**config.mk**
```make
export PLATFORM = asap7
export DESIGN_NAME = pe_load_sequencer
export DESIGN_NICKNAME = d
export VERILOG_FILES = /design/src/rtl/pe_array_pkg.sv /design/src/rtl/pe_load_addr_gen.sv /design/src/rtl/pe_load_sequencer.sv
export SDC_FILE = /design/constraint.sdc
export NUM_CORES = 1
export LEC_CHECK = 0
export ABC_AREA = 1
export BUFFER_PORTS_ARGS = -buffer_cell BUFx3_ASAP7_75t_R
export CORE_MARGIN = 0.5
export CORE_UTILIZATION = 40
export CORNER = WC
export DETAILED_ROUTE_END_ITERATION = 10
export HOLD_SLACK_MARGIN = 5.0
export MAX_ROUTING_LAYER = M5
export SETUP_SLACK_MARGIN = 5.0
export SYNTH_ARGS = -nofsm -noshare
export SYNTH_HDL_FRONTEND = slang
export SYNTH_SLANG_ARGS = --single-unit
```
**constraint.sdc**
```tcl
# times in ps, capacitances in fF
create_clock -name clk -period 2030 [get_ports clk]
set_input_delay 203 -clock clk [delete_from_list [all_inputs] [get_ports clk]]
set_output_delay 203 -clock clk [all_outputs]
set_load 1 [all_outputs]
```
**src/rtl/pe_array_pkg.sv**
```systemverilog
// Shared definitions for the PE array load path: data width, spad limits,
// load-sequencer state encoding and cfg_mode encodings.
package pe_array_pkg;

  localparam int PE_DATA_W     = 16;
  localparam int PE_IF_DEPTH   = 12;
  localparam int PE_FILT_DEPTH = 224;

  localparam logic [1:0] MODE_START  = 2'b00;
  localparam logic [1:0] MODE_IFMAP  = 2'b01;
  localparam logic [1:0] MODE_FILTER = 2'b10;
  localparam logic [1:0] MODE_BOTH   = 2'b11;

  typedef enum logic [2:0] {
    ST_IDLE  = 3'd0,
    ST_LD_IF = 3'd1,
    ST_GAP1  = 3'd2,
    ST_LD_F  = 3'd3,
    ST_GAP2  = 3'd4,
    ST_RUN   = 3'd5
  } seq_state_t;

endpackage

```
**src/rtl/pe_load_addr_gen.sv**
```systemverilog
// GLB read address generator: loads a base and word count on start, then issues
// one read per cycle until the last word has been requested.
module pe_load_addr_gen #(
  parameter int ADDR_W = 16,
  parameter int CNT_W  = 11
) (
  input  logic              clk,
  input  logic              rst_n,
  input  logic              start,
  input  logic [ADDR_W-1:0] base,
  input  logic [CNT_W-1:0]  count,
  output logic              ren,
  output logic [ADDR_W-1:0] addr
);

  logic [CNT_W-1:0] remaining;
  logic             last;

  assign last = ren && (remaining == CNT_W'(1));

  // Address wraps modulo 2^ADDR_W by construction of the adder width.
  always_ff @(posedge clk or negedge rst_n) begin
    if (!rst_n) begin
      ren       <= 1'b0;
      addr      <= '0;
      remaining <= '0;
    end else if (start) begin
      ren       <= (count != '0);
      addr      <= base;
      remaining <= count;
    end else if (ren) begin
      addr      <= addr + ADDR_W'(1);
      remaining <= remaining - CNT_W'(1);
      if (last) ren <= 1'b0;
    end
  end

endmodule

```
**src/rtl/pe_load_sequencer.sv**
```systemverilog
// PE load transmit sequencer: streams ifmap/filter words from GLB onto pe_data with
// load framing, then runs the PE until pe_complete. Option: PE_LOADSEQ_PERF_EN adds perf_stall.
module pe_load_sequencer
  import pe_array_pkg::*;
#(
  parameter int DATA_W     = PE_DATA_W,
  parameter int ADDR_W     = 16,
  parameter int IF_DEPTH   = PE_IF_DEPTH,
  parameter int FILT_DEPTH = PE_FILT_DEPTH
) (
  input  logic              clk,
  input  logic              rst_n,
  input  logic              cfg_valid,
  output logic              cfg_ready,
  input  logic [1:0]        cfg_mode,
  input  logic [3:0]        cfg_S,
  input  logic [4:0]        cfg_P,
  input  logic [3:0]        cfg_Q,
  input  logic [ADDR_W-1:0] cfg_if_base,
  input  logic [ADDR_W-1:0] cfg_f_base,
  output logic              mem_ren,
  output logic [ADDR_W-1:0] mem_addr,
  input  logic [DATA_W-1:0] mem_rdata,
  output logic [DATA_W-1:0] pe_data,
  output logic              pe_load,
  output logic              pe_load2,
  output logic              pe_load3,
  output logic              pe_start,
  input  logic              pe_complete,
  output logic              cfg_err,
  output logic              done
`ifdef PE_LOADSEQ_PERF_EN
  ,
  output logic [31:0]       perf_stall
`endif
);

  localparam logic [10:0] IF_LIM   = 11'(IF_DEPTH);
  localparam logic [10:0] FILT_LIM = 11'(FILT_DEPTH);

  seq_state_t        state, next_state;
  logic [1:0]        mode_q;
  logic [10:0]       n_f_q;
  logic [ADDR_W-1:0] f_base_q;
  logic              ren_d1;
  logic              complete_d;

  logic [7:0]        n_if;
  logic [10:0]       n_f;
  logic              accept, cfg_bad, ld_done, complete_rise;
  logic              ag_start;
  logic [ADDR_W-1:0] ag_base;
  logic [10:0]       ag_n;

  assign cfg_ready = (state == ST_IDLE);
  assign pe_start  = (state == ST_RUN);

  always_comb begin
    n_if          = 8'(cfg_S) * 8'(cfg_Q);
    n_f           = 11'(cfg_S) * 11'(cfg_P) * 11'(cfg_Q);
    accept        = cfg_valid && cfg_ready;
    cfg_bad       = (cfg_S == '0) || (cfg_P == '0) || (cfg_Q == '0)
                  || (cfg_mode[0] && ({3'b000, n_if} > IF_LIM))
                  || (cfg_mode[1] && (n_f > FILT_LIM));
    // A load phase ends once every read is issued and the final word is on pe_data.
    ld_done       = !mem_ren && !ren_d1 && pe_load;
    complete_rise = pe_complete && !complete_d;
  end

  always_comb begin
    next_state = state;
    ag_start   = 1'b0;
    ag_base    = f_base_q;
    ag_n       = n_f_q;
    case (state)
      ST_IDLE: begin
        if (accept && !cfg_bad) begin
          if (cfg_mode[0]) begin
            next_state = ST_LD_IF;
            ag_start   = 1'b1;
            ag_base    = cfg_if_base;
            ag_n       = {3'b000, n_if};
          end else if (cfg_mode[1]) begin
            next_state = ST_LD_F;
            ag_start   = 1'b1;
            ag_base    = cfg_f_base;
            ag_n       = n_f;
          end else begin
            next_state = ST_RUN;
          end
        end
      end
      ST_LD_IF: if (ld_done) next_state = ST_GAP1;
      ST_GAP1: begin
        if (mode_q[1]) begin
          next_state = ST_LD_F;
          ag_start   = 1'b1;
        end else begin
          next_state = ST_RUN;
        end
      end
      ST_LD_F:  if (ld_done) next_state = ST_GAP2;
      ST_GAP2:  next_state = ST_RUN;
      ST_RUN:   if (complete_rise) next_state = ST_IDLE;
      default:  next_state = ST_IDLE;
    endcase
  end

  always_ff @(posedge clk or negedge rst_n) begin
    if (!rst_n) begin
      state      <= ST_IDLE;
      mode_q     <= '0;
      n_f_q      <= '0;
      f_base_q   <= '0;
      cfg_err    <= 1'b0;
      ren_d1     <= 1'b0;
      pe_data    <= '0;
      pe_load    <= 1'b0;
      pe_load2   <= 1'b0;
      pe_load3   <= 1'b0;
      complete_d <= 1'b0;
      done       <= 1'b0;
    end else begin
      state      <= next_state;
      if (accept && !cfg_bad) begin
        mode_q   <= cfg_mode;
        n_f_q    <= n_f;
        f_base_q <= cfg_f_base;
      end
      cfg_err    <= accept && cfg_bad;
      ren_d1     <= mem_ren;
      if (ren_d1) pe_data <= mem_rdata;
      pe_load    <= ren_d1;
      pe_load2   <= ren_d1 && (state == ST_LD_IF);
      pe_load3   <= ren_d1 && (state == ST_LD_F);
      complete_d <= pe_complete;
      done       <= (state == ST_RUN) && complete_rise;
    end
  end

  pe_load_addr_gen #(
    .ADDR_W (ADDR_W),
    .CNT_W  (11)
  ) u_addr_gen (
    .clk   (clk),
    .rst_n (rst_n),
    .start (ag_start),
    .base  (ag_base),
    .count (ag_n),
    .ren   (mem_ren),
    .addr  (mem_addr)
  );

`ifdef PE_LOADSEQ_PERF_EN
  always_ff @(posedge clk or negedge rst_n) begin
    if (!rst_n) perf_stall <= '0;
    else if ((state == ST_RUN) && (perf_stall != '1)) perf_stall <= perf_stall + 32'd1;
  end
`endif

endmodule

```
**asap7_excerpts/config.mk**
```make
# Some lines of asap7/config.mk
# The design's config.mk overrides what is set with ?=.
export DONT_USE_CELLS          = *x1p*_ASAP7* *xp*_ASAP7*
export DONT_USE_CELLS          += SDF* ICG*
export MIN_ROUTING_LAYER       ?= M2
export MIN_CLK_ROUTING_LAYER   ?= M4
export MAX_ROUTING_LAYER       ?= M7
```
**asap7_excerpts/tech.lef**
```lef
# Some lines of asap7/lef/asap7_tech_1x_201209.lef
LAYER M2
  TYPE ROUTING ;
  DIRECTION HORIZONTAL ;
  WIDTH 0.018 ;
  PITCH 0.045 0.036 ;
END M2
LAYER M3
  TYPE ROUTING ;
  DIRECTION VERTICAL ;
  PITCH 0.036 ;
  WIDTH 0.018 ;
END M3
LAYER M4
  TYPE ROUTING ;
  DIRECTION HORIZONTAL ;
  PITCH 0.048 ;
  WIDTH 0.024 ;
END M4
LAYER M5
  TYPE ROUTING ;
  DIRECTION VERTICAL ;
  PITCH 0.048 ;
  WIDTH 0.024 ;
END M5
LAYER M6
  TYPE ROUTING ;
  DIRECTION HORIZONTAL ;
  PITCH 0.064 ;
  WIDTH 0.032 ;
END M6
LAYER M7
  TYPE ROUTING ;
  DIRECTION VERTICAL ;
  PITCH 0.064 ;
  WIDTH 0.032 ;
  TYPE ROUTING ;
  DIRECTION VERTICAL ;
END M7
# Some lines of asap7/lef/asap7sc7p5t_28_R_1x_220121a.lef
SITE asap7sc7p5t
  CLASS CORE ;
  SIZE 0.054 BY 0.270 ;
END asap7sc7p5t
```
**asap7_excerpts/setRC.tcl**
```tcl
# Some lines of asap7/setRC.tcl
# kohm/um and fF/um, for estimates until the routed wires are extracted.
set_layer_rc -layer M2 -resistance 4.62311E-02 -capacitance 1.84542E-01
set_layer_rc -layer M3 -resistance 3.63251E-02 -capacitance 1.53955E-01
set_layer_rc -layer M4 -resistance 2.03083E-02 -capacitance 1.89434E-01
set_layer_rc -layer M5 -resistance 1.93005E-02 -capacitance 1.71593E-01
set_layer_rc -layer M6 -resistance 1.18619E-02 -capacitance 1.76146E-01
set_layer_rc -layer M7 -resistance 1.25311E-02 -capacitance 1.47030E-01
set_wire_rc -signal -resistance 3.23151E-02 -capacitance 1.73323E-01
set_wire_rc -clock -resistance 5.13971E-02 -capacitance 1.44549E-01
```
**asap7_excerpts/cells.lib**
```liberty
/* Excerpt of the cell library that the flow read, with its values unchanged. It holds, for a
   selection of cell families, the type with the most instances after synthesis of run 1. Some cells
   of the worst setup path after layout of run 1 are included. Delay tables are given for some arcs
   of that path. Where several tables fit an arc's edges, the slowest sets its delay; tables that
   set no delay on this path are left out. All files have the units and conditions of the first.
   Other cells, attributes and tables are omitted. */
/* asap7/lib/NLDM/asap7sc7p5t_AO_RVT_SS_nldm_211120.lib.gz */
library (asap7sc7p5t_AO_RVT_SS_nldm_211120) {
  delay_model : table_lookup;
  capacitive_load_unit (1,ff);
  leakage_power_unit : "1pW";
  time_unit : "1ps";
  voltage_unit : "1V";
  nom_temperature : 100;
  nom_voltage : 0.63;
  operating_conditions (PVT_0P63V_100C) {
    process : 1;
    temperature : 100;
    voltage : 0.63;
  }
  cell (AO21x1_ASAP7_75t_R) {
    area : 0.08748;
    leakage_power () {
      value : 1595.57;
    }
    pin (Y) {
      direction : output;
      function : "(A1 * A2) + (B)";
      max_capacitance : 46.08;
    }
    pin (A1) {
      direction : input;
      capacitance : 0.514506;
    }
    pin (A2) {
      direction : input;
      capacitance : 0.528252;
    }
    pin (B) {
      direction : input;
      capacitance : 0.529141;
    }
  }
}
/* asap7/lib/NLDM/asap7sc7p5t_INVBUF_RVT_SS_nldm_220122.lib.gz */
library (asap7sc7p5t_INVBUF_RVT_SS_nldm_211120) {
  cell (INVx1_ASAP7_75t_R) {
    area : 0.04374;
    leakage_power () {
      value : 707.158;
    }
    pin (Y) {
      direction : output;
      function : "!A";
      max_capacitance : 46.08;
    }
    pin (A) {
      direction : input;
      capacitance : 0.578766;
    }
  }
}
/* asap7/lib/NLDM/asap7sc7p5t_OA_RVT_SS_nldm_211120.lib.gz */
library (asap7sc7p5t_OA_RVT_SS_nldm_211120) {
  lu_table_template (delay_template_7x7_x1) {
    variable_1 : input_net_transition;
    variable_2 : total_output_net_capacitance;
  }
  cell (OAI21x1_ASAP7_75t_R) {
    area : 0.11664;
    pin (Y) {
      direction : output;
      function : "(!A1 * !A2) + (!B)";
      max_capacitance : 46.08;
      timing () {
        related_pin : "A2";
        timing_sense : negative_unate;
        timing_type : combinational;
        cell_rise (delay_template_7x7_x1) {
          index_1 ("5, 10, 20, 40, 80, 160, 320");
          index_2 ("0.72, 1.44, 2.88, 5.76, 11.52, 23.04, 46.08");
          values ( \
            "15.0176, 19.6374, 28.8024, 47.0691, 83.5024, 156.346, 302.021", \
            "16.3733, 20.9956, 30.1969, 48.4706, 84.9119, 157.78, 303.42", \
            "18.913, 23.5581, 32.7193, 51.0865, 87.5827, 160.341, 305.983", \
            "23.016, 28.2691, 37.8724, 56.1437, 92.663, 165.4, 311.097", \
            "28.5238, 35.1494, 46.5346, 66.335, 102.907, 175.657, 321.127", \
            "35.9965, 44.2445, 58.6975, 82.664, 122.738, 195.824, 341.827", \
            "45.8572, 56.72, 75.1071, 105.351, 154.094, 237.068, 381.341" \
          );
        }
      }
    }
    pin (A1) {
      direction : input;
      capacitance : 1.02824;
    }
    pin (A2) {
      direction : input;
      capacitance : 0.874367;
    }
    pin (B) {
      direction : input;
      capacitance : 1.16756;
    }
  }
}
/* asap7/lib/NLDM/asap7sc7p5t_SEQ_RVT_SS_nldm_220123.lib */
library (asap7sc7p5t_SEQ_RVT_SS_nldm_220123) {
  cell (DFFASRHQNx1_ASAP7_75t_R) {
    area : 0.37908;
    leakage_power () {
      value : 4004.39;
    }
    pin (QN) {
      direction : output;
      function : "IQN";
      max_capacitance : 46.08;
    }
    pin (CLK) {
      direction : input;
      capacitance : 0.433982;
    }
    pin (D) {
      direction : input;
      capacitance : 0.527811;
    }
    pin (RESETN) {
      direction : input;
      capacitance : 0.704025;
    }
    pin (SETN) {
      direction : input;
      capacitance : 1.02641;
    }
    ff (IQN,IQNN) {
      clear : "!SETN";
      clocked_on : "CLK";
      next_state : "!D";
      preset : "!RESETN";
    }
  }
}
/* asap7/lib/NLDM/asap7sc7p5t_SIMPLE_RVT_SS_nldm_211120.lib.gz */
library (asap7sc7p5t_SIMPLE_RVT_SS_nldm_211120) {
  lu_table_template (delay_template_7x7_x1) {
    variable_1 : input_net_transition;
    variable_2 : total_output_net_capacitance;
  }
  cell (FAx1_ASAP7_75t_R) {
    area : 0.20412;
    pin (CON) {
      direction : output;
      function : "(!A * !B) + (!A * !CI) + (!B * !CI)";
      max_capacitance : 46.08;
      timing () {
        related_pin : "B";
        timing_sense : negative_unate;
        timing_type : combinational;
        when : "(!A * CI)";
        cell_rise (delay_template_7x7_x1) {
          index_1 ("5, 10, 20, 40, 80, 160, 320");
          index_2 ("0.72, 1.44, 2.88, 5.76, 11.52, 23.04, 46.08");
          values ( \
            "31.4981, 40.9516, 59.4322, 96.078, 169.004, 314.83, 606.001", \
            "32.6253, 42.1087, 60.6915, 97.3902, 170.419, 316.141, 607.473", \
            "35.271, 44.8425, 63.7825, 100.404, 173.559, 319.323, 610.668", \
            "41.2688, 50.8346, 69.5097, 106.348, 179.568, 325.024, 616.641", \
            "52.4796, 63.4268, 82.0602, 118.709, 191.967, 337.768, 628.884", \
            "67.3411, 81.8956, 105.732, 145.106, 217.882, 363.115, 653.511", \
            "86.9037, 106.052, 137.015, 189.106, 270.987, 415.418, 705.196" \
          );
        }
      }
    }
    pin (SN) {
      direction : output;
      function : "(A * B * !CI) + (A * !B * CI) + (!A * B * CI) + (!A * !B * !CI)";
      max_capacitance : 46.08;
    }
    pin (A) {
      direction : input;
      capacitance : 1.68142;
    }
    pin (B) {
      direction : input;
      capacitance : 1.83977;
    }
    pin (CI) {
      direction : input;
      capacitance : 1.3961;
    }
  }
  cell (NOR2x1_ASAP7_75t_R) {
    area : 0.08748;
    leakage_power () {
      value : 1352.53;
    }
    pin (Y) {
      direction : output;
      function : "(!A * !B)";
      max_capacitance : 46.08;
      timing () {
        related_pin : "A";
        timing_sense : negative_unate;
        timing_type : combinational;
        cell_fall (delay_template_7x7_x1) {
          index_1 ("5, 10, 20, 40, 80, 160, 320");
          index_2 ("0.72, 1.44, 2.88, 5.76, 11.52, 23.04, 46.08");
          values ( \
            "12.0386, 15.6286, 22.8026, 36.8278, 64.767, 120.513, 231.886", \
            "13.7228, 17.4208, 24.5666, 38.6405, 66.4963, 122.243, 233.643", \
            "17.4058, 21.118, 28.2535, 42.3532, 70.3399, 125.952, 237.205", \
            "23.6587, 28.3449, 35.9602, 49.8647, 77.89, 133.478, 244.721", \
            "32.5823, 38.8807, 49.1963, 65.5221, 93.3472, 148.663, 259.699", \
            "45.3184, 54.0087, 68.5181, 90.6727, 124.382, 180.645, 290.304", \
            "63.9678, 75.7201, 95.4401, 126.185, 173.026, 242.659, 353.637" \
          );
        }
      }
    }
    pin (A) {
      direction : input;
      capacitance : 0.940205;
    }
    pin (B) {
      direction : input;
      capacitance : 0.955654;
    }
  }
}
```
Yosys cells after proc, flatten, opt, wreduce, memory -nomap -nowiden:

Cells that the tools add are included.

* add/sub/neg operators: 2
* $mul: 3
* order comparisons: 2
* eq/ne operators: 10
* multiplexer cells: 28
* reductions and logical operators: 27

Operators with widths (number)
* 16-bit 2-to-1 mux: 6
* 11-bit 2-to-1 mux: 6
* 3-bit 2-to-1 mux: 7
* 3-bit case mux with 6 select lines: 1
* 16-bit by 1-bit adder with 16-bit output (second input constant): 1
* 1-bit logical AND: 12
* 11-bit by 1-bit equality test with 1-bit output (second input constant): 1
* 11-bit by 8-bit greater-than comparator with 1-bit output (second input constant): 1
* 9-bit by 4-bit multiplier with 11-bit output: 1
* 11-bit nonzero test: 1
* 11-bit by 1-bit subtractor with 11-bit output (second input constant): 1
* 4-bit by 5-bit multiplier with 9-bit output: 1
* 8-bit by 4-bit greater-than comparator with 1-bit output (second input constant): 1
* 4-bit logical NOT: 2
* 4-bit by 4-bit multiplier with 8-bit output: 1
* 1-bit 2-to-1 mux: 7
* 3-bit by 2-bit equality test with 1-bit output (second input constant): 2
* 3-bit equality test (second input constant): 2
* 5-bit logical NOT: 1
* 1-bit logical NOT: 4
* 1-bit logical OR: 4
* 2-bit by 1-bit != test with 1-bit output (second input constant): 2
* 2-bit != test (second input constant): 2
* 4-bit AND reduction: 1
* other kinds (4): 4

* bits in registers: 83
* word-level logic and storage cells: 87

Longest topological paths before layout:

Gate-level depths: netlist of run 1.

* depth after elaboration: 11
* mapped depth: 35

Hierarchy:

A second synthesis of run 1 with hierarchy kept.

* cells, all modules: 920
* area total of the unflattened synthesis: 111.347 sq um

By module, submodules not included
* pe_load_sequencer: times used 1, cells an instance 698, area each 81.488 sq um
* pe_load_addr_gen: times used 1, cells an instance 222, area each 29.860 sq um

Worst setup path before layout of run 1:

Ideal clock, no wire load.

* path kind: input -> register
* from: input port cfg_P[1]
* to: register u_addr_gen.addr[14]
* setup time: 40.5 ps
* data arrival time: 1569.4 ps
* path slack: 420.1 ps
* stages: 29
* path buffers: 2
* cell sequence: BUFx2 -> AND2x2 -> XOR2x2 -> XOR2x2 -> FAx1 -> INVx1 -> FAx1 -> NOR2x1 -> FAx1 -> INVx1 -> FAx1 -> INVx1 -> FAx1 -> INVx1 -> FAx1 -> INVx1 -> FAx1 -> INVx1 -> FAx1 -> OR3x1 -> OAI21x1 -> AOI21x1 -> OAI21x1 -> NOR2x2 -> AOI21x1 -> AND2x4 -> INVx3 -> BUFx6f -> OAI22x1

* cells in the longest elaborated chain, start to end: 10
* elaborated cells on any way between the ends: 17
* those cells by class: mul: 2; order compare: 1; mux: 5; reduce/logical: 9

RTL lines
* start: declaration: line pe_load_sequencer.sv:17 `input logic [4:0] cfg_P,`
* 4-bit by 5-bit multiplier with 9-bit output / 5-bit logical NOT (equally long branches): line pe_load_sequencer.sv:60, pe_load_sequencer.sv:62
* 9-bit by 4-bit multiplier with 11-bit output / 1-bit logical OR (equally long branches): line pe_load_sequencer.sv:60, pe_load_sequencer.sv:62
* 11-bit by 8-bit greater-than comparator with 1-bit output / 1-bit logical OR (equally long branches): line pe_load_sequencer.sv:64, pe_load_sequencer.sv:62
* 1-bit logical AND / 1-bit logical OR (equally long branches): line pe_load_sequencer.sv:64, pe_load_sequencer.sv:63
* 1-bit logical OR (*): line pe_load_sequencer.sv:64 `|| (cfg_mode[1] && (n_f > FILT_LIM));`
* 1-bit logical NOT (*): line pe_load_sequencer.sv:77 `if (accept && !cfg_bad) begin`
* 1-bit logical AND (*): line pe_load_sequencer.sv:77
* 1-bit 2-to-1 mux / 16-bit 2-to-1 mux (equally long branches): line pe_load_sequencer.sv:77
* 1-bit case mux with 2 select lines / 16-bit 2-to-1 mux (equally long branches): line pe_load_sequencer.sv:75 `case (state)`
* 16-bit 2-to-1 mux / 2-bit nonzero test (equally long branches)
* end signal: assignment: line pe_load_addr_gen.sv:29 `addr <= base;`
* end signal: assignment: line pe_load_addr_gen.sv:32 `addr <= addr + ADDR_W'(1);`
* end: declaration: line pe_load_addr_gen.sv:13 `output logic [ADDR_W-1:0] addr`

Mark *: on every way between the ends. The rest lies on a longest branch, timed or not.
A chain may end at the register's enable or synchronous reset.

Final worst setup path of run 1:

* from: input port cfg_S[2]
* to: register u_addr_gen.addr[1]

* cells in the longest elaborated chain, start to end: 10
* elaborated cells on any way between the ends: 20
* those cells by class: mul: 3; order compare: 2; mux: 5; reduce/logical: 10

RTL lines
* start: declaration: line pe_load_sequencer.sv:16 `input logic [3:0] cfg_S,`
* 4-bit by 5-bit multiplier with 9-bit output (tied with other cells): line pe_load_sequencer.sv:60 `n_f = 11'(cfg_S) * 11'(cfg_P) * 11'(cfg_Q);`
* 9-bit by 4-bit multiplier with 11-bit output (tied with other cells): line pe_load_sequencer.sv:60
* 11-bit by 8-bit greater-than comparator with 1-bit output (tied with other cells): line pe_load_sequencer.sv:64
* 1-bit logical AND / 1-bit logical OR (equally long branches): line pe_load_sequencer.sv:64, pe_load_sequencer.sv:63
* 1-bit logical OR (*): line pe_load_sequencer.sv:64
* 1-bit logical NOT (*): line pe_load_sequencer.sv:77
* 1-bit logical AND (*): line pe_load_sequencer.sv:77
* 1-bit 2-to-1 mux / 16-bit 2-to-1 mux (equally long branches): line pe_load_sequencer.sv:77
* 1-bit case mux with 2 select lines / 16-bit 2-to-1 mux (equally long branches): line pe_load_sequencer.sv:75
* 16-bit 2-to-1 mux / 2-bit nonzero test (equally long branches)

Marks and branches as above.

The excerpt's cells in the synthesized netlist of run 1:

Cells by type
* INVx1: number 144, area of all instances 6.299 sq um
* NOR2x1: number 92, area of all instances 8.048 sq um
* AO21x1: number 90, area of all instances 7.873 sq um
* DFFASRHQNx1: number 82, area of all instances 31.085 sq um
* OAI21x1: number 31, area of all instances 3.616 sq um
* FAx1: number 27, area of all instances 5.511 sq um
* other types (34): number 377, area of all instances 42.049 sq um
* total: number 843, area of all instances 104.480 sq um

Cell delays on the worst setup path of the routed design of run 1:

With extracted wires. A load is pins plus wire; the timer also models wire resistance, so a delay can differ from the table's value at that load.

* path kind: input -> register
* arrival at the input port: 203.0 ps

Arcs
* BUFx3: timing arc A->Y, edges fall->fall, wire delay to the input 0.0 ps, input slew 0.1 ps, output load 10.30 fF, cell delay 39.7 ps, output arrival 242.7 ps
* AND2x2: timing arc A->Y, edges fall->fall, wire delay to the input 0.6 ps, input slew 43.5 ps, output load 2.55 fF, cell delay 46.9 ps, output arrival 290.3 ps
* XOR2x2: timing arc A->Y, edges fall->rise, wire delay to the input 0.2 ps, input slew 21.5 ps, output load 0.91 fF, cell delay 50.8 ps, output arrival 341.2 ps
* XOR2x2: timing arc A->Y, edges rise->fall, wire delay to the input 0.1 ps, input slew 16.1 ps, output load 1.47 fF, cell delay 42.3 ps, output arrival 383.6 ps
* FAx1: timing arc CI->CON, edges fall->rise, wire delay to the input 0.1 ps, input slew 18.7 ps, output load 2.51 fF, cell delay 55.1 ps, output arrival 438.8 ps
* FAx1: timing arc CON->SN, edges rise->fall, wire delay to the input 0.0 ps, input slew 101.2 ps, output load 0.66 fF, cell delay 34.0 ps, output arrival 472.8 ps
* INVx1: timing arc A->Y, edges fall->rise, wire delay to the input 0.1 ps, input slew 39.9 ps, output load 2.04 fF, cell delay 30.9 ps, output arrival 503.8 ps
* FAx1: timing arc CI->SN, edges rise->rise, wire delay to the input 0.1 ps, input slew 39.0 ps, output load 3.98 fF, cell delay 151.0 ps, output arrival 654.9 ps
* NOR2x1: timing arc A->Y, edges rise->fall, wire delay to the input 0.5 ps, input slew 196.1 ps, output load 1.48 fF, cell delay 59.3 ps, output arrival 714.6 ps
* FAx1: timing arc CI->SN, edges fall->rise, wire delay to the input 0.1 ps, input slew 59.6 ps, output load 0.65 fF, cell delay 64.2 ps, output arrival 779.0 ps
* INVx1: timing arc A->Y, edges rise->fall, wire delay to the input 0.0 ps, input slew 59.6 ps, output load 1.89 fF, cell delay 30.9 ps, output arrival 809.9 ps
* FAx1: timing arc B->CON, edges fall->rise, wire delay to the input 0.1 ps, input slew 33.8 ps, output load 0.66 fF, cell delay 38.7 ps, output arrival 848.6 ps
* (+6 left out)
* INVx1: timing arc A->Y, edges rise->fall, wire delay to the input 0.0 ps, input slew 53.4 ps, output load 2.07 fF, cell delay 30.6 ps, output arrival 1061.3 ps
* FAx1: timing arc CI->SN, edges fall->fall, wire delay to the input 0.1 ps, input slew 33.9 ps, output load 2.24 fF, cell delay 110.0 ps, output arrival 1171.5 ps
* OR3x1: timing arc A->Y, edges fall->fall, wire delay to the input 0.2 ps, input slew 110.9 ps, output load 1.08 fF, cell delay 66.2 ps, output arrival 1237.8 ps
* OAI21x1: timing arc A1->Y, edges fall->rise, wire delay to the input 0.1 ps, input slew 25.3 ps, output load 1.72 fF, cell delay 27.6 ps, output arrival 1265.5 ps
* AOI21x1: timing arc B->Y, edges rise->fall, wire delay to the input 0.1 ps, input slew 37.6 ps, output load 1.00 fF, cell delay 20.1 ps, output arrival 1285.7 ps
* OAI21x1: timing arc A2->Y, edges fall->rise, wire delay to the input 0.1 ps, input slew 22.3 ps, output load 11.31 fF, cell delay 85.9 ps, output arrival 1371.7 ps
* NOR2x2: timing arc B->Y, edges rise->fall, wire delay to the input 1.8 ps, input slew 182.7 ps, output load 1.72 fF, cell delay 42.9 ps, output arrival 1416.4 ps
* BUFx5: timing arc A->Y, edges fall->fall, wire delay to the input 0.2 ps, input slew 50.9 ps, output load 51.26 fF, cell delay 96.5 ps, output arrival 1513.0 ps
* NAND2x1: timing arc B->Y, edges fall->rise, wire delay to the input 4.7 ps, input slew 125.2 ps, output load 6.81 fF, cell delay 94.6 ps, output arrival 1612.2 ps
* AO22x1: timing arc B1->Y, edges rise->rise, wire delay to the input 0.7 ps, input slew 124.7 ps, output load 1.12 fF, cell delay 55.2 ps, output arrival 1668.2 ps
* NAND2x1: timing arc B->Y, edges rise->fall, wire delay to the input 0.1 ps, input slew 28.5 ps, output load 1.16 fF, cell delay 17.9 ps, output arrival 1686.1 ps
* AOI22x1: timing arc B1->Y, edges fall->rise, wire delay to the input 0.1 ps, input slew 36.5 ps, output load 0.59 fF, cell delay 25.1 ps, output arrival 1711.4 ps

* data arrival time: 1711.4 ps
* required time: 2090.6 ps
* path slack: 379.2 ps

==> flow_metrics.py, run 1 <==
metrics = {
    "pwr": {
        "p_clk_share_pct": 8.7,
        "switching_fraction_pct": 42.9,
        "sequentialPowerShare_pct": 30.2,
        "vdd_ir_drop_max_uv": 945,
        "power.share.combinational_pct": 61.1,
        "power_switching_mw": 0.114,
        "leakagePower_nw": 1130,
        "cell_internal_pwr_mw": 0.151,
        "power_density_nw_per_um2": 2210,
    },
    "clocking": {
        "htree_num_levels": 3,
        "postCtsResizedCells": 0,
        "ctsHoldBuffers": 0,
        "cts_root_buffer": "BUFx4",
        "cts.clk_slew.worst_paths_ps": 44,
        "cts_inserted_buffers": 9,
        "clk_latency_ps": 98,
        "cts-root-to-sink-buffers": 2,
        "clock_tree_from_tritoncts": "done",
        "cts_setup_buffers": 0,
        "clock_sink_count": 82,
    },
    "final_layout": {
        "finish.cell_count_without_fillers": 1130,
        "final_layout_size_suffix_gt1_share_pct": 27.6,
        "final_cell_area_um2": 120,
        "mostFrequentLayoutCell": "INVx1",
        "most-common-layout-cells": "INVx1 (143), BUFx3 (105), NOR2x1 (92)",
        "antenna-diode-count": 0,
        "multi_input_comb_area_um2": 63.9,
        "num-fill-cells": 1426,
        "seqCellArea_um2": 31.1,
        "number_of_nets_in_the_final_layout": 1101,
        "area.growth.synth_to_final_pct": 15.0,
    },
    "sta": {
        "rsz0062_at_grt": "false",
        "fin_tns_setup_ps": 0,
        "final.setup_skew_ps": 7.92,
        "max_clock_freq_mhz": 606,
        "layout_worst_path_cycle_share_pct": 81.3,
        "maxSlewViolCount": 0,
        "worst_pin_slew_ps": 233,
        "setup_viol": 0,
        "finalWorstPathRequiredPeriod_ps": 1651,
        "slew-limit-headroom_pct": 27.3,
        "number_of_endpoints_with_negative_hold_slack_in_the_final_report": 0,
    },
    "worst_setup_path": {
        "worst-endpoint-required_ps": 2091,
        "cpPeakStageDelay_ps": 151,
        "worstSetupEndpointType": "register",
        "crit_arrival_ps": 1711,
        "cpMostUsedCell": "FAx1",
        "timing.critical_path.from_type": "primary input",
        "crit_type": "primary input to register",
        "cp_max_fo": 61,
        "crit_path_top_delay_cell": "FAx1",
    },
    "synthesis": {
        "average_footprint_of_a_synthesized_cell_um2": 0.124,
        "ys_types": 40,
        "synth_async_sr_flop_share_pct": 100,
        "synthDominantAreaCellType": "DFFASRHQNx1",
        "ys.warnings.count": 1,
        "postSynthCellCount": 843,
        "synth_sequential_area_ratio_pct": 29.8,
        "cell_area_after_synthesis_um2": 104,
        "synth.ff_latch_count": 82,
        "netlist_top_cells_area": "DFFASRHQNx1 (30%), XOR2x2 (7.8%), NOR2x1 (7.7%), AO21x1 (7.5%), INVx1 (6.0%)",
        "netlist.area_leader.share_pct": 29.8,
        "synth_flop_cell": "DFFASRHQNx1",
    },
    "grt": {
        "globalRoute.totalOverflow": 0,
        "first_global_vias": 6910,
        "grt_max_degree": 62,
        "grtUsageTotal_pct": 11.6,
        "global_route_wire_length_before_repair_mm": 3.44,
    },
    "run": {
        "maxCapViolCount": 0,
    },
    "route": {
        "detailedRoute.firstPassIterationCount": 4,
        "vias_per_cell": 6.40,
        "dr_total_vias": 7229,
        "ant_nets": 0,
        "remaining_drc_errors": 0,
        "route.detailed.wl_per_inst_um": 1.84,
        "drt_wl_total_mm": 2.08,
        "drt_first_iter_violations": 130,
    },
    "floorplan": {
        "initial_utilization_pct": 40.8,
        "height_of_the_chip_um": 17.2,
        "dieWidth_um": 17.2,
        "i_o_pin_total": 107,
        "rows": 59,
        "fp.dieArea_um2": 295,
        "fp.coreArea_um2": 256,
    },
    "placement": {
        "numPortBuffers": 106,
        "cell_count_after_placement": 1114,
        "dpl-instance-area_um2": 118,
        "place.gp.congestion": 0.670,
        "dpl.hpwl_mm": 1.67,
    },
    "outcome": {
        "status": "finished, final reports clean",
    },
    "hold_path": {
        "worstHoldPathType": "register to register",
    },
}
-- cell families (layout without fill, tap and decap cells) --
group | after synthesis | in the layout | share of synthesized area (%)
AO/OA/AOI/OAI | 212 | 212 | 22.4
other | 1 | 82 | 0.0419
adder cells (fa/ha/maj) | 31 | 31 | 5.78
flip-flops | 82 | 82 | 29.8
AND/OR/NAND/NOR | 274 | 274 | 23.9
buffers and inverters | 184 | 272 | 9.04
XOR/XNOR | 59 | 59 | 9.06
-- state kept, by name (all words and copies together) (netlist names), 3 cells and up --
register and count:
f_base_q 16, u_addr_gen.remaining 11, n_f_q 11, state 3, u_addr_gen.addr 16, pe_data 16
-- metal layers --
layer | GRT usage, % | vias to the layer above | routed length (µm)
M1 | - | 2871 | -
M2 | 22.6 | 3984 | 923
M3 | 16.8 | 306 | 962
M4 | 2.31 | 68 | 142
M5 | 1.99 | 0 | 53
M6 | - | 0 | 0
M7 | - | - | 0
-- power groups by stage --
stage	clock network, mW	logic [mW]	registers, mW
2_1_floorplan	0	0.136	0.0787
3_3_place_gp	0	0.162	0.0810
3_5_place_dp	0	0.163	0.0812
4_1_cts	0.0240	0.163	0.0800
5_1_grt	0.0252	0.172	0.0815
6_report	0.0232	0.162	0.0801
-- final timing paths --
| check | start | endpoint | slack [ps] | cells after the start |
|---|---|---|---|---|
| max reg2reg | state[0]$_DFFE_PN0P_ | u_addr_gen.addr[1]$_DFFE_PN0P_ | 1297 | 9 |
| min reg2reg | u_addr_gen.addr[15]$_DFFE_PN0P_ | u_addr_gen.addr[15]$_DFFE_PN0P_ | 86 | 1 |
| min | u_addr_gen.addr[15]$_DFFE_PN0P_ | u_addr_gen.addr[15]$_DFFE_PN0P_ | 86 | 1 |
| min in group asynchronous | rst_n | pe_data[6]$_DFFE_PN0P_ | 142 | 1 |
| max in group asynchronous | rst_n | n_f_q[2]$_DFFE_PN0P_ | 1693 | 2 |
| max | cfg_S[2] | u_addr_gen.addr[1]$_DFFE_PN0P_ | 379 | 29 |
-- per-stage QoR --
| step | total power, mW | util (%) | setup WS, ps | hold WS [ps] |
|---|---|---|---|---|
| 6_report | 0.265 | 46.9 | 379 | 86.1 |
| 5_1_grt | 0.279 | 46.9 | 302 | 88.7 |
| 4_1_cts | 0.267 | 46.9 | 378 | 84.0 |
| 3_5_place_dp | 0.244 | 46.1 | 271 | 84.8 |
| 3_3_place_gp | 0.243 | 46.1 | 295 | 84.2 |
| 2_1_floorplan | 0.215 | - | 420 | 79.8 |
-- area by class of cell --
| class | count | share of cell area (%) |
|---|---|---|
| clock buffer | 9 | 0.765 |
| clock inverter | 7 | 0.923 |
| inverter | 146 | 5.37 |
| multi-input combinational | 576 | 53.2 |
| sequential | 82 | 25.9 |
| tap | 118 | 2.86 |
| tie | 82 | 2.99 |
| timing repair buffer | 110 | 8.01 |
-- worst max-delay path: cells and delay by family --
kind / cells / cell delay (ps)
XOR/XNOR: 2 / 93
adder cells (fa/ha/maj): 8 / 555
AND/OR/NAND/NOR: 6 / 328
buffers and inverters: 8 / 309
AO/OA/AOI/OAI: 5 / 214
-- synthesized netlist by cell type, types with 7 or more instances --
master / number
AOI211x1: 7
AO22x1: 20
BUFx2: 33
XOR2x2: 51
FAx1: 27
AND2x2: 61
OAI21x1: 31
DFFASRHQNx1: 82
OA21x2: 16
XNOR2x2: 8
NAND2x1: 66
INVx1: 144
OAI22x1: 11
AND3x1: 25
AOI22x1: 10
AOI21x1: 21
AO21x1: 90
NOR2x1: 92
(Power assumes the default switching activity.)
==> run 2, diff against run 1 <==
Clock period 2030 ps to 1490 ps, I/O delays scaled along.
==> flow_metrics.py, run 2 (synthesis gave the netlist of run 1 again) <==
metrics = {
    "final_layout": {
        "antenna-diode-count": 0,
        "number_of_nets_in_the_final_layout": 1119,
        "mostFrequentLayoutCell": "INVx1",
        "area.growth.synth_to_final_pct": 16.3,
        "finish.cell_count_without_fillers": 1148,
        "largestRegisters": "f_base_q (16), pe_data (16), u_addr_gen.addr (16)",
        "most-common-layout-cells": "INVx1 (143), BUFx3 (109), NOR2x1 (92)",
        "finalCoreUtilization_pct": 47.4,
        "final_layout_size_suffix_gt1_share_pct": 28.9,
    },
    "grt": {
        "grtUsageTotal_pct": 11.3,
        "globalRoute.totalOverflow": 0,
        "grt_max_degree": 57,
        "global_route_wire_length_before_repair_mm": 3.39,
        "first_global_vias": 7055,
    },
    "floorplan": {
        "height_of_the_chip_um": 17.2,
        "i_o_pin_total": 107,
        "rows": 59,
        "fp.coreArea_um2": 256,
        "fp.dieArea_um2": 295,
        "dieWidth_um": 17.2,
        "initial_utilization_pct": 40.8,
    },
    "placement": {
        "cell_count_after_placement": 1127,
        "place.gp.congestion": 0.599,
        "pre_cts_slack_ps": -72.7,
        "numPortBuffers": 106,
        "dpl.hpwl_mm": 1.62,
    },
    "sta": {
        "post-route-worst-setup-slack_ps": 102,
        "slew-limit-headroom_pct": 29.2,
        "setup_viol": 0,
        "layout_worst_path_cycle_share_pct": 93.1,
        "final.setup_skew_ps": 6.60,
        "number_of_endpoints_with_negative_hold_slack_in_the_final_report": 0,
        "worst_pin_slew_ps": 227,
        "finalWorstPathRequiredPeriod_ps": 1388,
        "rsz0062_at_grt": "false",
        "hold_ws_ps": 51.8,
        "maxSlewViolCount": 0,
        "max_clock_freq_mhz": 721,
    },
    "route": {
        "drt_first_iter_violations": 141,
        "ant_nets": 0,
        "dr_total_vias": 7406,
        "route.detailed.wl_per_inst_um": 1.78,
        "detailedRoute.firstPassIterationCount": 3,
        "vias_per_cell": 6.45,
        "drt_wl_total_mm": 2.05,
        "remaining_drc_errors": 0,
    },
    "pwr": {
        "switching_fraction_pct": 41.6,
        "power_switching_mw": 0.152,
        "cell_internal_pwr_mw": 0.212,
        "sequentialPowerShare_pct": 29.7,
        "p_clk_share_pct": 8.9,
        "vdd_ir_drop_max_uv": 1340,
        "power.share.combinational_pct": 61.4,
        "power_density_nw_per_um2": 3010,
        "leakagePower_nw": 1160,
    },
    "clocking": {
        "cts.clk_slew.worst_paths_ps": 37,
        "clock_sink_count": 82,
        "clock_tree_from_tritoncts": "done",
        "htree_num_levels": 3,
        "cts_root_buffer": "BUFx4",
        "cts_inserted_buffers": 9,
        "cts-root-to-sink-buffers": 2,
        "clk_latency_ps": 95,
    },
    "worst_setup_path": {
        "crit_type": "primary input to register",
        "timing.critical_path.from_type": "primary input",
        "worst-endpoint-required_ps": 1549,
        "cpMostUsedCell": "FAx1",
        "cpPeakStageDelay_ps": 90,
        "crit_arrival_ps": 1447,
        "worstSetupEndpointType": "register",
        "crit_path_top_delay_cell": "FAx1",
        "cp_max_fo": 55,
    },
    "hold_path": {
        "worstHoldPathType": "primary input to register",
    },
    "outcome": {
        "status": "finished, final reports clean",
    },
    "run": {
        "maxCapViolCount": 0,
    },
}
-- run 2: per-stage QoR --
stage               power [mW]  setup TNS (ps)  cell area [µm²]
CTS                      0.366               0              121
global placement         0.333            -643              119
finish                   0.366               0              121
detailed placement       0.334           -1047              119
floorplan                0.295           -1186              109
global route             0.383               0              121
-- run 2: power by group through the flow --
| stage | clock network [mW] | logic (mW) | registers, mW |
|---|---|---|---|
| floorplan | 0 | 0.188 | 0.107 |
| global placement | 0 | 0.223 | 0.110 |
| detailed placement | 0 | 0.224 | 0.110 |
| CTS | 0.0330 | 0.224 | 0.109 |
| global route | 0.0344 | 0.238 | 0.110 |
| finish | 0.0324 | 0.225 | 0.109 |
-- run 2: per-layer routing --
layer	global-route usage, %	up-vias	part of all wire [%]	routed length [µm]
M1	-	2908	-	-
M2	21.8	4125	43	879
M3	17.0	300	49	993
M4	1.50	73	5.5	113
M5	2.18	0	2.9	59
M6	-	0	0	0
M7	-	-	0	0
-- run 2: cell type report --
| class | count | area, µm² |
|---|---|---|
| tap | 118 | 3.44 |
| timing repair buffer | 128 | 11.1 |
| sequential | 82 | 31.1 |
| clock inverter | 3 | 0.262 |
| tie | 82 | 3.59 |
| inverter | 146 | 6.46 |
| clock buffer | 13 | 1.44 |
| fill | 1439 | 135 |
| multi-input combinational | 576 | 64.1 |
-- run 2: repair_timing --
action | 4_1_cts | 5_1_grt
gates resized for setup | 0 | 1
setup endpoints to repair | 0 | 14
hold buffers | 0 | 0
setup buffers | 0 | 5
-- run 2: path summary, 6_finish.rpt --
check                                           startpoint                               to  cells after the start  slack (ps)
max                                               cfg_S[3]   u_addr_gen.addr[1]$_DFFE_PN0P_                     32         102
min                                            pe_complete             complete_d$_DFF_PN0_                      1          52
max reg2reg                           state[0]$_DFFE_PN0P_   u_addr_gen.addr[1]$_DFFE_PN0P_                      9         817
min reg2reg                u_addr_gen.addr[15]$_DFFE_PN0P_  u_addr_gen.addr[15]$_DFFE_PN0P_                      1          85
max in group asynchronous                            rst_n   u_addr_gen.addr[3]$_DFFE_PN0P_                      2        1199
min in group asynchronous                            rst_n   u_addr_gen.addr[9]$_DFFE_PN0P_                      1          88
-- run 2: critical path, delay by kind of cell --
family | cells | cell delay, ps
xor gates and xnor gates | 1 | 46
AOI/OAI and AO/OA | 5 | 158
adders and majority gates | 8 | 436
buffers and inverters | 10 | 382
and+or+nand+nor | 8 | 259
==> run 3, diff against run 2 <==
Settings changed: REMOVE_ABC_BUFFERS set to 1.
==> flow_metrics.py, run 3 (synthesis gave the netlist of run 1 again) <==
metrics = {
    "outcome": {
        "status": "finished, final reports clean",
    },
    "worst_setup_path": {
        "cpPeakStageDelay_ps": 150,
        "crit_type": "primary input to register",
        "cp_max_fo": 36,
        "worstSetupEndpointType": "register",
        "timing.critical_path.from_type": "primary input",
        "worst-endpoint-required_ps": 1550,
        "crit_path_top_delay_cell": "FAx1",
        "crit_arrival_ps": 1479,
    },
    "floorplan": {
        "fp.dieArea_um2": 295,
        "height_of_the_chip_um": 17.2,
        "fp.coreArea_um2": 256,
        "initial_utilization_pct": 40.8,
        "rows": 59,
        "dieWidth_um": 17.2,
        "i_o_pin_total": 107,
    },
    "pwr": {
        "leakagePower_nw": 1190,
        "vdd_ir_drop_max_uv": 1300,
        "totalPowerFinal_mw": 0.369,
        "power_density_nw_per_um2": 3010,
    },
    "placement": {
        "numPortBuffers": 106,
        "dpl.hpwl_mm": 1.61,
        "place.gp.congestion": 0.606,
    },
    "clocking": {
        "cts_root_buffer": "BUFx4",
        "ctsHoldBuffers": 0,
        "htree_num_levels": 3,
        "postCtsResizedCells": 0,
        "cts-root-to-sink-buffers": 2,
        "clock_tree_from_tritoncts": "done",
        "clock_sink_count": 82,
        "cts.clk_slew.worst_paths_ps": 36,
        "clk_latency_ps": 95,
        "cts_inserted_buffers": 9,
    },
    "route": {
        "vias_per_cell": 6.39,
        "detailedRoute.firstPassIterationCount": 2,
        "remaining_drc_errors": 0,
        "drt_wl_total_mm": 2.03,
        "drt_first_iter_violations": 130,
        "route.detailed.wl_per_inst_um": 1.75,
        "dr_total_vias": 7424,
        "ant_nets": 0,
    },
    "final_layout": {
        "most-common-layout-cells": "INVx1 (143), BUFx3 (110), NOR2x1 (92)",
        "num-fill-cells": 1425,
        "final_layout_size_suffix_gt1_share_pct": 29.7,
        "multi_input_comb_area_um2": 63.9,
        "seqCellArea_um2": 31.1,
        "number_of_nets_in_the_final_layout": 1132,
        "largestRegisters": "f_base_q (16), pe_data (16), u_addr_gen.addr (16)",
        "antenna-diode-count": 0,
        "area.growth.synth_to_final_pct": 17.3,
        "mostFrequentLayoutCell": "INVx1",
    },
    "run": {
        "maxCapViolCount": 0,
    },
    "sta": {
        "maxSlewViolCount": 0,
        "worst_pin_slew_ps": 224,
        "layout_worst_path_cycle_share_pct": 95.3,
        "setup_viol": 0,
        "number_of_endpoints_with_negative_hold_slack_in_the_final_report": 0,
        "finalWorstPathRequiredPeriod_ps": 1420,
        "hold_ws_ps": 52.0,
        "final.setup_skew_ps": 6.68,
        "rsz0062_at_grt": "false",
        "slew-limit-headroom_pct": 30.1,
        "max_clock_freq_mhz": 704,
    },
    "grt": {
        "grtUsageTotal_pct": 11.1,
        "grt_max_degree": 57,
        "global_route_wire_length_before_repair_mm": 3.33,
        "first_global_vias": 7076,
        "globalRoute.totalOverflow": 0,
    },
    "hold_path": {
        "worstHoldPathType": "primary input to register",
    },
}
## run 3: what timing repair did
item                                   in CTS  in global routing
endpoints found under the hold margin       0                  0
setup endpoints to repair                   0                  4
setup buffers                               0                  3
## run 3: power by group
group / switching [mW] / internal, mW
sequential: 0.0213 / 0.0870
clock: 0.0179 / 0.0175
combinational: 0.112 / 0.112
## run 3: worst paths after layout
kind / endpoint / slack, ps / depth (start not counted) / startpoint
setup / recovery: u_addr_gen.addr[1]$_DFFE_PN0P_ / 70 / 32 / cfg_S[3]
hold / removal: complete_d$_DFF_PN0_ / 52 / 1 / pe_complete
setup reg to reg: u_addr_gen.addr[11]$_DFFE_PN0P_ / 832 / 9 / state[0]$_DFFE_PN0P_
hold reg to reg: u_addr_gen.addr[15]$_DFFE_PN0P_ / 84 / 1 / u_addr_gen.addr[15]$_DFFE_PN0P_
max in group asynchronous: u_addr_gen.remaining[8]$_DFFE_PN0P_ / 1198 / 2 / rst_n
min in group asynchronous: pe_data[2]$_DFFE_PN0P_ / 89 / 1 / rst_n
## run 3: area by class of cell
| type | count | share of cell area [%] |
|---|---|---|
| Multi-Input combinational cell | 576 | 52.1 |
| Sequential cell | 82 | 25.4 |
| Timing Repair Buffer | 141 | 9.93 |
| Inverter | 146 | 5.26 |
| Tie cell | 82 | 2.93 |
| Tap cell | 118 | 2.81 |
| Clock buffer | 14 | 1.43 |
| Clock inverter | 2 | 0.155 |
## run 3: layer usage
| layer | wire length, µm | share of wire (%) | GRT usage, % | vias up |
|---|---|---|---|---|
| M6 | 0 | 0 | - | 0 |
| M4 | 98 | 4.8 | 1.35 | 78 |
| M5 | 58 | 2.9 | 2.32 | 0 |
| M2 | 784 | 39 | 19.4 | 4123 |
| M7 | 0 | 0 | - | - |
| M1 | - | - | - | 2935 |
| M3 | 1090 | 54 | 18.3 | 288 |
## run 3: critical path, delay by kind of cell
| kind | cells | cell delay (ps) |
|---|---|---|
| buf+inv | 11 | 382 |
| compound gates | 6 | 180 |
| xor+xnor | 2 | 92 |
| simple gates | 4 | 134 |
| fa+ha+maj | 9 | 524 |
## run 3: metrics by stage
step                utilization (%)  worst slack (ps)  TNS, ps  cells  cell area, µm²
floorplan                         -              -376    -9214    886             105
global placement               47.0             -19.8     -150   1142             120
detailed placement             47.0             -31.7     -278   1142             120
CTS                            47.7              74.3        0   1158             122
global route                   47.8              7.03        0   1161             123
finish                         47.8              70.3        0   1161             123
